`src/rtl/if_id_buffer.sv`:
```
// IF/ID boundary register: main slot plus one skid slot so that an ID stall reaches IF only through the registered if_bubble.
// Optional fetch-address-error tagging is enabled by defining IF_ID_FETCH_EXC_EN.
module if_id_buffer #(
    parameter int                DATA_W   = 32,
    parameter logic [DATA_W-1:0] RESET_PC = 32'h80000000,
    parameter logic [DATA_W-1:0] NOP_INS  = 32'h00000000
) (
    input  logic              clk,
    input  logic              rst,
    input  logic [DATA_W-1:0] if_pc,
    input  logic [DATA_W-1:0] if_ins,
    input  logic              if_valid,
    output logic              if_bubble,
    input  logic              flush,
    input  logic              id_stall,
    output logic [DATA_W-1:0] id_pc,
    output logic [DATA_W-1:0] id_ins,
`ifdef IF_ID_FETCH_EXC_EN
    output logic              id_exc_adel,
`endif
    output logic              id_valid
);

    typedef enum logic [1:0] {EMPTY, ONE, FULL} state_t;

    state_t            state_q, state_d;
    logic [DATA_W-1:0] main_pc_q, main_pc_d;
    logic [DATA_W-1:0] main_ins_q, main_ins_d;
    logic [DATA_W-1:0] skid_pc_q, skid_pc_d;
    logic [DATA_W-1:0] skid_ins_q, skid_ins_d;
    logic              valid_q, valid_d;
    logic              bubble_q, bubble_d;
    logic              push, pop;
    logic [DATA_W-1:0] in_ins;
`ifdef IF_ID_FETCH_EXC_EN
    logic              in_exc;
    logic              main_exc_q, main_exc_d;
    logic              skid_exc_q, skid_exc_d;
`endif

    assign push = if_valid & ~bubble_q & ~flush;
    assign pop  = valid_q & ~id_stall;

    // A misaligned fetch is kept as a harmless NOP carrying the exception flag.
`ifdef IF_ID_FETCH_EXC_EN
    assign in_exc = |if_pc[1:0];
    assign in_ins = in_exc ? NOP_INS : if_ins;
`else
    assign in_ins = if_ins;
`endif

    always_comb begin
        state_d    = state_q;
        main_pc_d  = main_pc_q;
        main_ins_d = main_ins_q;
        skid_pc_d  = skid_pc_q;
        skid_ins_d = skid_ins_q;
`ifdef IF_ID_FETCH_EXC_EN
        main_exc_d = main_exc_q;
        skid_exc_d = skid_exc_q;
`endif
        if (flush) begin
            state_d    = EMPTY;
            main_ins_d = NOP_INS;
`ifdef IF_ID_FETCH_EXC_EN
            main_exc_d = 1'b0;
            skid_exc_d = 1'b0;
`endif
        end else begin
            case (state_q)
                EMPTY: begin
                    if (push) begin
                        main_pc_d  = if_pc;
                        main_ins_d = in_ins;
`ifdef IF_ID_FETCH_EXC_EN
                        main_exc_d = in_exc;
`endif
                        state_d    = ONE;
                    end
                end
                ONE: begin
                    if (push && pop) begin
                        main_pc_d  = if_pc;
                        main_ins_d = in_ins;
`ifdef IF_ID_FETCH_EXC_EN
                        main_exc_d = in_exc;
`endif
                    end else if (push) begin
                        skid_pc_d  = if_pc;
                        skid_ins_d = in_ins;
`ifdef IF_ID_FETCH_EXC_EN
                        skid_exc_d = in_exc;
`endif
                        state_d    = FULL;
                    end else if (pop) begin
                        main_ins_d = NOP_INS;
`ifdef IF_ID_FETCH_EXC_EN
                        main_exc_d = 1'b0;
`endif
                        state_d    = EMPTY;
                    end
                end
                FULL: begin
                    if (pop) begin
                        main_pc_d  = skid_pc_q;
                        main_ins_d = skid_ins_q;
`ifdef IF_ID_FETCH_EXC_EN
                        main_exc_d = skid_exc_q;
                        skid_exc_d = 1'b0;
`endif
                        state_d    = ONE;
                    end
                end
                default: state_d = EMPTY;
            endcase
        end
        // Outputs are decoded from the next state so they come straight off flops.
        valid_d  = (state_d != EMPTY);
        bubble_d = (state_d == FULL);
    end

    always_ff @(posedge clk or negedge rst) begin
        if (!rst) begin
            state_q    <= EMPTY;
            main_pc_q  <= RESET_PC;
            main_ins_q <= NOP_INS;
            skid_pc_q  <= RESET_PC;
            skid_ins_q <= NOP_INS;
            valid_q    <= 1'b0;
            bubble_q   <= 1'b0;
`ifdef IF_ID_FETCH_EXC_EN
            main_exc_q <= 1'b0;
            skid_exc_q <= 1'b0;
`endif
        end else begin
            state_q    <= state_d;
            main_pc_q  <= main_pc_d;
            main_ins_q <= main_ins_d;
            skid_pc_q  <= skid_pc_d;
            skid_ins_q <= skid_ins_d;
            valid_q    <= valid_d;
            bubble_q   <= bubble_d;
`ifdef IF_ID_FETCH_EXC_EN
            main_exc_q <= main_exc_d;
            skid_exc_q <= skid_exc_d;
`endif
        end
    end

    assign id_pc     = main_pc_q;
    assign id_ins    = main_ins_q;
    assign id_valid  = valid_q;
    assign if_bubble = bubble_q;
`ifdef IF_ID_FETCH_EXC_EN
    assign id_exc_adel = main_exc_q;
`endif

endmodule
```
`config.mk`:
```
export PLATFORM = asap7
export DESIGN_NAME = if_id_buffer
export DESIGN_NICKNAME = d
export VERILOG_FILES = /design/src/rtl/if_id_buffer.sv
export SDC_FILE = /design/constraint.sdc
export NUM_CORES = 1
export LEC_CHECK = 0
export BUFFER_PORTS_ARGS = -buffer_cell BUFx2_ASAP7_75t_R
export CAP_MARGIN = 20
export CORE_MARGIN = 1
export CORE_UTILIZATION = 57
export CORNER = TC
export CTS_CLUSTER_DIAMETER = 15
export DETAILED_ROUTE_END_ITERATION = 7
export PLACE_DENSITY = 0.87
export SYNTH_ARGS = -nofsm -noshare
export SYNTH_HDL_FRONTEND = slang
export SYNTH_SLANG_ARGS = --single-unit
```
`constraint.sdc`:
```
# times in ps, capacitances in fF
create_clock -name clk -period 300 [get_ports clk]
set_input_delay 15 -clock clk [delete_from_list [all_inputs] [get_ports clk]]
set_output_delay 15 -clock clk [all_outputs]
set_load 2 [all_outputs]
```
==> flow_summary.yaml, run 1 <==
outcome:
  outcome: "finished clean"
yosys:
  yosysUniqueCellTypes: 25
  ys_seq_area_share_pct: 52.2
  synth_area_per_cell_um2: 0.153
  syn_inst: 621
  synth_warnings: 1
  syn-cell-area_um2: 95.1
  ys_ff_latch: 131
floorplan:
  start_util_pct: 58.3
  die_height_um: 14.9
  core_area_um2: 163
  io_pins: 135
  rows: 47
  dieArea_um2: 222
  die_w_um: 14.9
layout:
  syn_to_final_growth_pct: 38.3
  fillers: 631
  nets: 1162
  stdcell_count: 1198
  multiInputGateArea_um2: 35.5
  seqCellArea_um2: 49.7
  n_antenna_cell: 0
  layout-drive-gt1-share_pct: 47.2
pwr:
  power_density_mw_per_mm2: 13500
  power.total_uw: 1780
  irDropWorstVdd_uv: 4730
  leakagePower_uw: 0.0921
worst_setup_path:
  r2r-end: "skid_ins_q[12]"
  required_ps: 375
  crit_path_cell_trace: "INVx2 > AND2x4 > AND4x2 > BUFx16f > NOR2x1 > AO21x2 > BUFx2"
  startpoint_type: "flop"
  cp.arrival_ps: 372
  crit_path_end_kind: "flop"
  rrSetupSlack_ps: 3
  path_max_fanout: 58
  rr_startpoint: "state_q[0]"
  crit_type: "reg2reg"
  ff2ff_path_depth: 7
  critPathSlowestCell: "DFFASRHQNx1"
  crit_buf_inv: 3
  cpLargestDelayFamily: "simple AND/OR/NAND/NOR gates"
  max_stage_delay_ps: 76
placed_design:
  gp_congestion: 0.555
  portBuffers: 134
  hpwl_mm: 1.21
  dpl.cell_count: 951
  post-place-ws_ps: 23.6
min_path:
  hold_class: "in2reg"
  min_to: "id_ins[17]"
  whs_path_depth: 6
  min_from: "if_ins[17]"
sta:
  fmax_mhz: 3370
  slew_viol_final: 0
  final-setup-viol-count: 0
  whs_ps: 2.55
  finClkSkew_ps: 5.00
  finalCritPeriodShare_pct: 98.9
  finalCriticalPeriod_ps: 297
  rsz0062_at_grt: "false"
  worst_slew_pin_slew_ps: 139
  timing.final.ws_setup_ps: 3.24
  tns_ps: 0
  max_slew_margin_pct: 56.5
  finalHoldViolations: 0
grt:
  track_usage_pct: 11.5
  grt_max_degree: 72
  grt_pass1_vias: 7102
  grt_pass1_wl_mm: 3.38
  gr-total-overflow: 0
clock_tree:
  clk_pin_slew_ps: 14
  cts-buffers-inserted: 17
  clkSinkCount: 131
  cts_root_buf: "BUFx4"
  clkLatencyLatePin_ps: 83
  clockBufferDepth: 2
  htree_levels: 4
  cts_tree: "done"
routing:
  wl_m2_um: 684
  routed_wl_mm: 2.11
  route.m3.wl_mm: 1.11
  top_layer_used: "M5"
  vias_per_cell: 6.32
  wl_m4_um: 233
  dr.first_iter.drc_count: 175
  drcViolationCount: 0
  num_vias: 7567
  wire_per_inst_um: 1.76
  antenna_left: 0
  first_pass_iters: 4
job:
  maxCapViolCount: 0
[cells in the mapped netlist]
library cell    n  area share, %
AND2x2          2           0.18
AND2x4          2           0.31
AND3x1          1          0.092
AND4x2          1           0.12
AO21x1         52            4.8
AO21x2         50            5.4
AOI21x1         1           0.12
BUFx12f         9            2.5
BUFx2          16            1.2
BUFx3          10           0.92
BUFx4f          3           0.37
BUFx6f          4           0.61
DFFASRHQNx1   131             52
INVx1          99            4.6
INVx2           1          0.061
INVx5           1           0.11
NAND2x1        35            3.2
NOR2x1         97            8.9
OA21x2         35            3.8
OA22x2         32            4.9
OAI21x1         1           0.12
OAI22x1        32            4.9
OR2x6           1           0.18
OR3x1           4           0.37
TIEHIx1         1          0.046
[state kept, by name, indices dropped and copies added (netlist names)]
signal	flops
id_ins	32
id_pc	32
id_valid	1
if_bubble	1
skid_ins_q	32
skid_pc_q	32
state_q	1
[per-stage QoR]
stage	cell area, um^2	util (%)
5_1_grt	131	80.6
3_5_place_dp	110	67.5
4_1_cts	130	79.5
2_1_floorplan	101	-
3_3_place_gp	110	67.5
6_report	131	80.6
[placed cells by master, fill, tap and decap left out, types with 2 or more instances in the layout]
| cell type | netlist | routed |
|---|---|---|
| AND2x2 | 2 | 2 |
| AND2x4 | 2 | 2 |
| AO21x1 | 52 | 51 |
| AO21x2 | 50 | 51 |
| BUFx10 | 0 | 22 |
| BUFx16f | 0 | 2 |
| BUFx2 | 16 | 350 |
| BUFx3 | 10 | 11 |
| BUFx6f | 4 | 2 |
| BUFx8 | 0 | 4 |
| DFFASRHQNx1 | 131 | 131 |
| INVx1 | 99 | 99 |
| INVx3 | 0 | 2 |
| NAND2x1 | 35 | 35 |
| NOR2x1 | 97 | 97 |
| OA21x2 | 35 | 35 |
| OA22x2 | 32 | 32 |
| OAI22x1 | 32 | 32 |
| OR3x1 | 4 | 4 |
| TIEHIx1 | 1 | 131 |
[tightest hold or removal path, delay by kind of cell]
kind / cells / cell delay (ps)
compound gates: 2 / 26
buf+inv: 4 / 57
[area by class of cell]
type,instances,share of cell area [%]
Clock buffer,28,3.78
Clock inverter,2,0.111
Inverter,101,3.42
Multi-Input combinational cell,346,27.0
Sequential cell,131,37.8
Tap cell,94,2.09
Tie cell,131,4.36
Timing Repair Buffer,365,21.4
[metal layers]
layer,vias to the layer above,GRT usage [%]
M4,87,3.70
M7,-,0
M2,4086,25.1
M3,579,24.1
M1,2815,-
M5,0,3.71
M6,0,0
[kinds of logic after synthesis]
kind of cell	after synthesis	share of synthesized area, %
simple gates	143	13.4
buf+inv	143	10.3
flops	131	52.2
other cells	1	0.0460
compound gates	203	24.0
[worst max path at each step]
stage / startpoint / endpoint / slack (ps) / cells after the start
2_1_floorplan: state_q[0] / id_ins[10] / 38 / 7
5_1_grt: state_q[0] / skid_pc_q[23] / 0.6 / 7
6_report: state_q[0] / skid_ins_q[12] / 3 / 7
4_1_cts: state_q[0] / skid_pc_q[24] / 7 / 7
3_5_place_dp: state_q[0] / id_ins[4] / 24 / 6
3_3_place_gp: if_bubble / id_ins[11] / 28 / 6
[report_power, final]
| group | leakage, uW | total, uW | internal [uW] | switching, uW |
|---|---|---|---|---|
| Clock | 0.00733 | 529 | 333 | 195 |
| Combinational | 0.0623 | 546 | 323 | 223 |
| Sequential | 0.0225 | 705 | 604 | 101 |
[timing repair]
item                                    4_1_cts  5_1_grt
hold buffers                                199       14
hold endpoints to repair                    261       13
setup buffers                                 0        3
resized for setup                             0        2
endpoints found under the setup margin        0       50
No activity file was read; power rests on OpenSTA's default activity.
==> inputs of run 2 (changes only) <==
==> config.mk (replaced) <==
export PLATFORM = asap7
export DESIGN_NAME = if_id_buffer
export DESIGN_NICKNAME = d
export VERILOG_FILES = /design/src/rtl/if_id_buffer.sv
export SDC_FILE = /design/constraint.sdc
export NUM_CORES = 1
export LEC_CHECK = 0
export CAP_MARGIN = 20
export CORE_MARGIN = 0.5
export CORE_UTILIZATION = 45
export CORNER = TC
export CTS_CLUSTER_DIAMETER = 15
export DETAILED_ROUTE_END_ITERATION = 7
export DONT_BUFFER_PORTS = 1
export PLACE_DENSITY = 0.67
export SYNTH_ARGS = -nofsm -noshare
export SYNTH_HDL_FRONTEND = slang
export SYNTH_SLANG_ARGS = --single-unit
==> run 2 against run 1 <==
The flow now finishes with violations (slew limit); global-route usage decreased by 2.0 points; core utilization fell by 19 points; final area shrank 2.5%; clock-buffer cell count decreased by 6; flip-flop and latch count unchanged; highest routed layer unchanged; clock power is 2% lower; hold slack gained 3.1 ps; setup slack worse by 2.6 ps; clock skew down 0.31 ps; via count decreased by 4.2%; first-iteration DRC count shrank 28%; wire length down 5.4%.
==> flow_summary.yaml, run 2 (synthesis results as in run 1) <==
outcome:
  outcome: "finished, violations left"
  violations: "slew limit"
worst_setup_path:
  path_max_fanout: 67
  startpoint_type: "flop"
  crit_path_end_kind: "flop"
  crit_type: "reg2reg"
  cp.arrival_ps: 373
  required_ps: 374
layout:
  final_common_cell: "BUFx2"
  n_antenna_cell: 0
  mostFrequentLayoutCells: "BUFx2, DFFASRHQNx1, TIEHIx1"
  layout-drive-gt1-share_pct: 45.2
  nets: 1120
  syn_to_final_growth_pct: 34.8
floorplan:
  dieArea_um2: 241
  rows: 53
  die_w_um: 15.5
  core_area_um2: 207
  io_pins: 135
  die_height_um: 15.5
  start_util_pct: 45.9
sta:
  timing.final.ws_setup_ps: 0.683
  finalCriticalPeriod_ps: 299
  slew_viol_final: 36
  finalCritPeriodShare_pct: 99.8
  finalHoldViolations: 0
  fmax_mhz: 3340
  max_slew_margin_pct: -7.55
  rsz0062_at_grt: "true"
  final-setup-viol-count: 0
  tns_ps: 0
  finClkSkew_ps: 4.70
  worst_slew_pin_slew_ps: 344
routing:
  wl_m4_um: 187
  dr.first_iter.drc_count: 126
  num_vias: 7248
  antenna_left: 0
  drcViolationCount: 0
  route.m3.wl_mm: 1.04
  wl_m2_um: 717
  first_pass_iters: 4
  vias_per_cell: 6.19
  wire_per_inst_um: 1.71
  routed_wl_mm: 2.00
clock_tree:
  cts_root_buf: "BUFx4"
  htree_levels: 4
  clkLatencyLatePin_ps: 82
  cts_tree: "done"
  cts-buffers-inserted: 17
  clkSinkCount: 131
  clockBufferDepth: 2
  clk_pin_slew_ps: 15
job:
  maxCapViolCount: 0
pwr:
  irDropWorstVdd_uv: 4690
  power_density_mw_per_mm2: 13000
  leakagePower_uw: 0.0862
grt:
  grt_max_degree: 130
  gr-total-overflow: 0
  grt_pass1_wl_mm: 3.04
  track_usage_pct: 9.49
  grt_pass1_vias: 6618
placed_design:
  post-place-ws_ps: 20.3
  portBuffers: 0
  gp_congestion: 0.556
  hpwl_mm: 1.13
min_path:
  hold_class: "in2reg"
## run 2: changes by cell type in the layout (fill, tap and decap cells not counted), sizes merged
cell	previous run	this run
BUF	393	345
INV	103	111
## run 2: worst max-delay path: stages (launching register included)
cell and delay [ps]:
DFFASRHQNx1 89, INVx5 20, NAND2x1 22, BUFx10 38, NOR2x1 26, AO21x1 28
OA21x2 25
## run 2: stage by stage
| stage | hold WS (ps) | cell area, um^2 | cells | utilization (%) | total power [uW] |
|---|---|---|---|---|---|
| after detailed placement | -2.39 | 100 | 831 | 48.5 | 1050 |
| final | 5.61 | 128 | 1170 | 61.9 | 1660 |
| after floorplan | -11.7 | 101 | 751 | - | 1030 |
| after global routing | 0.922 | 128 | 1170 | 61.9 | 1720 |
| after global placement | -4.16 | 100 | 831 | 48.5 | 1040 |
| after CTS | -47.3 | 118 | 1036 | 57.1 | 1630 |
## run 2: final timing paths
| check | cells past startpoint | slack, ps | from | end |
|---|---|---|---|---|
| max | 6 | 0.7 | if_bubble | id_pc[22] |
| min | 5 | 6 | if_pc[30] | skid_pc_q[30] |
| max reg2reg | 6 | 0.7 | if_bubble | id_pc[22] |
| min reg2reg | 1 | 57 | id_ins[31] | id_ins[31] |
| max in group asynchronous | 6 | 151 | rst | skid_pc_q[18] |
| min in group asynchronous | 6 | 12 | rst | id_pc[31] |
## run 2: repair_timing
item / in CTS / in global routing
setup buffers: 0 / 1
setup endpoints to repair: 0 / 8
hold endpoints to repair: 262 / 103
hold buffers: 173 / 133
## run 2: power by group
part	switching (uW)	internal, uW
Clock	220	301
Sequential	99.9	604
Combinational	194	247
Total	513	1150
## run 2: final cells by class
cell class	count	area, um^2
Fill cell	924	78.9
Tap cell	106	3.09
Multi-Input combinational cell	346	35.5
Tie cell	131	5.73
Clock buffer	22	4.20
Clock inverter	10	0.875
Inverter	101	4.49
Sequential cell	131	49.7
Timing Repair Buffer	323	24.6
## run 2: layer usage
metal  part of all wire [%]  vias up  global-route usage [%]
M1                        -     2733                       -
M2                       36     3986                    21.9
M3                       52      454                    19.1
M4                      9.4       75                    3.04
M5                      2.3        0                    2.58
M6                        0        0                       0
M7                        0        -                       0
==> inputs of run 3 (changes only) <==
--- a/config.mk
+++ b/config.mk
@@ -9,6 +9,7 @@
 export CORE_MARGIN = 0.5
 export CORE_UTILIZATION = 45
 export CORNER = TC
+export CTS_BUF_LIST = BUFx16f_ASAP7_75t_R
 export CTS_CLUSTER_DIAMETER = 15
 export DETAILED_ROUTE_END_ITERATION = 7
 export DONT_BUFFER_PORTS = 1
==> run 3 against run 2 <==
The run now ends clean; non-clock buffer count down 104; global-route usage decreased by 0.14 points; critical endpoint is now skid_pc_q[23]; largest power group unchanged; hold slack worse by 3.3 ps; maximum frequency rose by 0.15%; cell count decreased by 8.9%; combinational power rose by 6.1%; clock power rose by 27%; core utilization fell by 3.0 points; power up 10%; register-to-register slack barely moved; clock-buffer cell count shrank 5.
==> flow_summary.yaml, run 3 (synthesis results as in run 1) <==
outcome:
  outcome: "finished clean"
sta:
  finClkSkew_ps: 6.02
  rsz0062_at_grt: "true"
  tns_ps: 0
  whs_ps: 2.33
  worst_slew_pin_slew_ps: 208
  finalHoldViolations: 0
  slew_viol_final: 0
  timing.final.ws_setup_ps: 1.13
  finalCriticalPeriod_ps: 299
  fmax_mhz: 3350
  finalCritPeriodShare_pct: 99.6
  max_slew_margin_pct: 35.1
  final-setup-viol-count: 0
routing:
  route.m3.wl_um: 926
  drcViolationCount: 0
  num_vias: 6765
  vias_per_cell: 6.35
  first_pass_iters: 4
  routed_wl_mm: 1.83
  dr.first_iter.drc_count: 180
  wl_m4_um: 172
  wl_m2_um: 684
  wire_per_inst_um: 1.72
  antenna_left: 0
layout:
  final_common_cell: "BUFx2"
  nets: 1016
  layout-drive-gt1-share_pct: 39.2
  mostFrequentLayoutCells: "BUFx2, DFFASRHQNx1, TIEHIx1"
  syn_to_final_growth_pct: 28.3
  n_antenna_cell: 0
floorplan:
  dieArea_um2: 241
  die_w_um: 15.5
  start_util_pct: 45.9
  die_height_um: 15.5
  rows: 53
  core_area_um2: 207
  io_pins: 135
worst_setup_path:
  path_max_fanout: 28
  startpoint_type: "flop"
  crit_type: "reg2reg"
  crit_path_end_kind: "flop"
  crit_path_cell_trace: "OR2x6 > AND2x4 > AND4x2 > BUFx6f > NOR2x1 > AO21x2 > BUFx2"
  critPathSlowestCell: "DFFASRHQNx1"
  cp.arrival_ps: 349
  max_stage_delay_ps: 68
  required_ps: 350
job:
  maxCapViolCount: 0
placed_design:
  gp_congestion: 0.556
  portBuffers: 0
  post-place-ws_ps: 20.3
  hpwl_mm: 1.13
grt:
  gr-total-overflow: 0
  use_m4_pct: 3.11
  track_usage_pct: 9.35
  grt_pass1_vias: 6647
  grt.m2_usage_pct: 21.4
  grt_pass1_wl_mm: 3.01
  grt_max_degree: 132
  m3_usage_pct: 19.1
  grt_most_used_layer: "M2"
clock_tree:
  clkSinkCount: 131
  clockBufferDepth: 2
  htree_levels: 4
  cts_tree: "done"
  clk_pin_slew_ps: 12
  cts-buffers-inserted: 17
  cts_root_buf: "BUFx16f"
  clkLatencyLatePin_ps: 60
pwr:
  irDropWorstVdd_uv: 5260
  leakagePower_uw: 0.0813
  power_density_mw_per_mm2: 15000
  power.total_uw: 1830
min_path:
  hold_class: "in2reg"
## run 3: cell type report
cell class / instances / area (um^2)
Inverter: 101 / 4.49
Sequential cell: 131 / 49.7
Timing Repair Buffer: 219 / 16.9
Tie cell: 131 / 5.73
Tap cell: 106 / 3.09
Fill cell: 971 / 85.1
Multi-Input combinational cell: 346 / 35.5
Clock inverter: 15 / 1.15
Clock buffer: 17 / 5.45
## run 3: metrics by stage
stage	cell area (um^2)	cells	util, %
5_1_grt	122	1066	58.9
3_5_place_dp	100	831	48.5
4_1_cts	120	1036	57.8
3_3_place_gp	100	831	48.5
2_1_floorplan	101	751	-
6_report	122	1066	58.9
## run 3: power by group
part	switching, uW	total [uW]	internal (uW)	leakage, uW
Sequential	98.8	704	605	0.0225
Combinational	198	467	269	0.0489
Clock	254	660	405	0.00995
Total	551	1830	1280	0.0813
## run 3: repair_timing
action	in CTS	in global routing
hold buffers	173	28
endpoints found under the hold margin	262	26
setup buffers	0	2
setup endpoints to repair	0	29
## run 3: worst paths after layout
kind / slack [ps] / startpoint / to / cells past startpoint
max: 1 / id_valid / skid_pc_q[23] / 7
min: 2 / flush / state_q[0] / 4
max reg2reg: 1 / id_valid / skid_pc_q[23] / 7
min reg2reg: 57 / id_ins[31] / id_ins[31] / 1
max in group asynchronous: 211 / rst / id_pc[31] / 3
min in group asynchronous: 4 / rst / skid_pc_q[2] / 3
## run 3: worst max-delay path, delay by kind of cell, from the launching register on
family / cells / cell delay (ps)
compound gates: 1 / 27
buf+inv: 2 / 56
flops: 1 / 68
simple gates: 4 / 124
## run 3: layer usage
layer,share of wire (%),vias up
M1,-,2525
M2,37,3752
M3,51,414
M4,9.4,74
M5,2.5,0
M6,0,0
M7,0,-
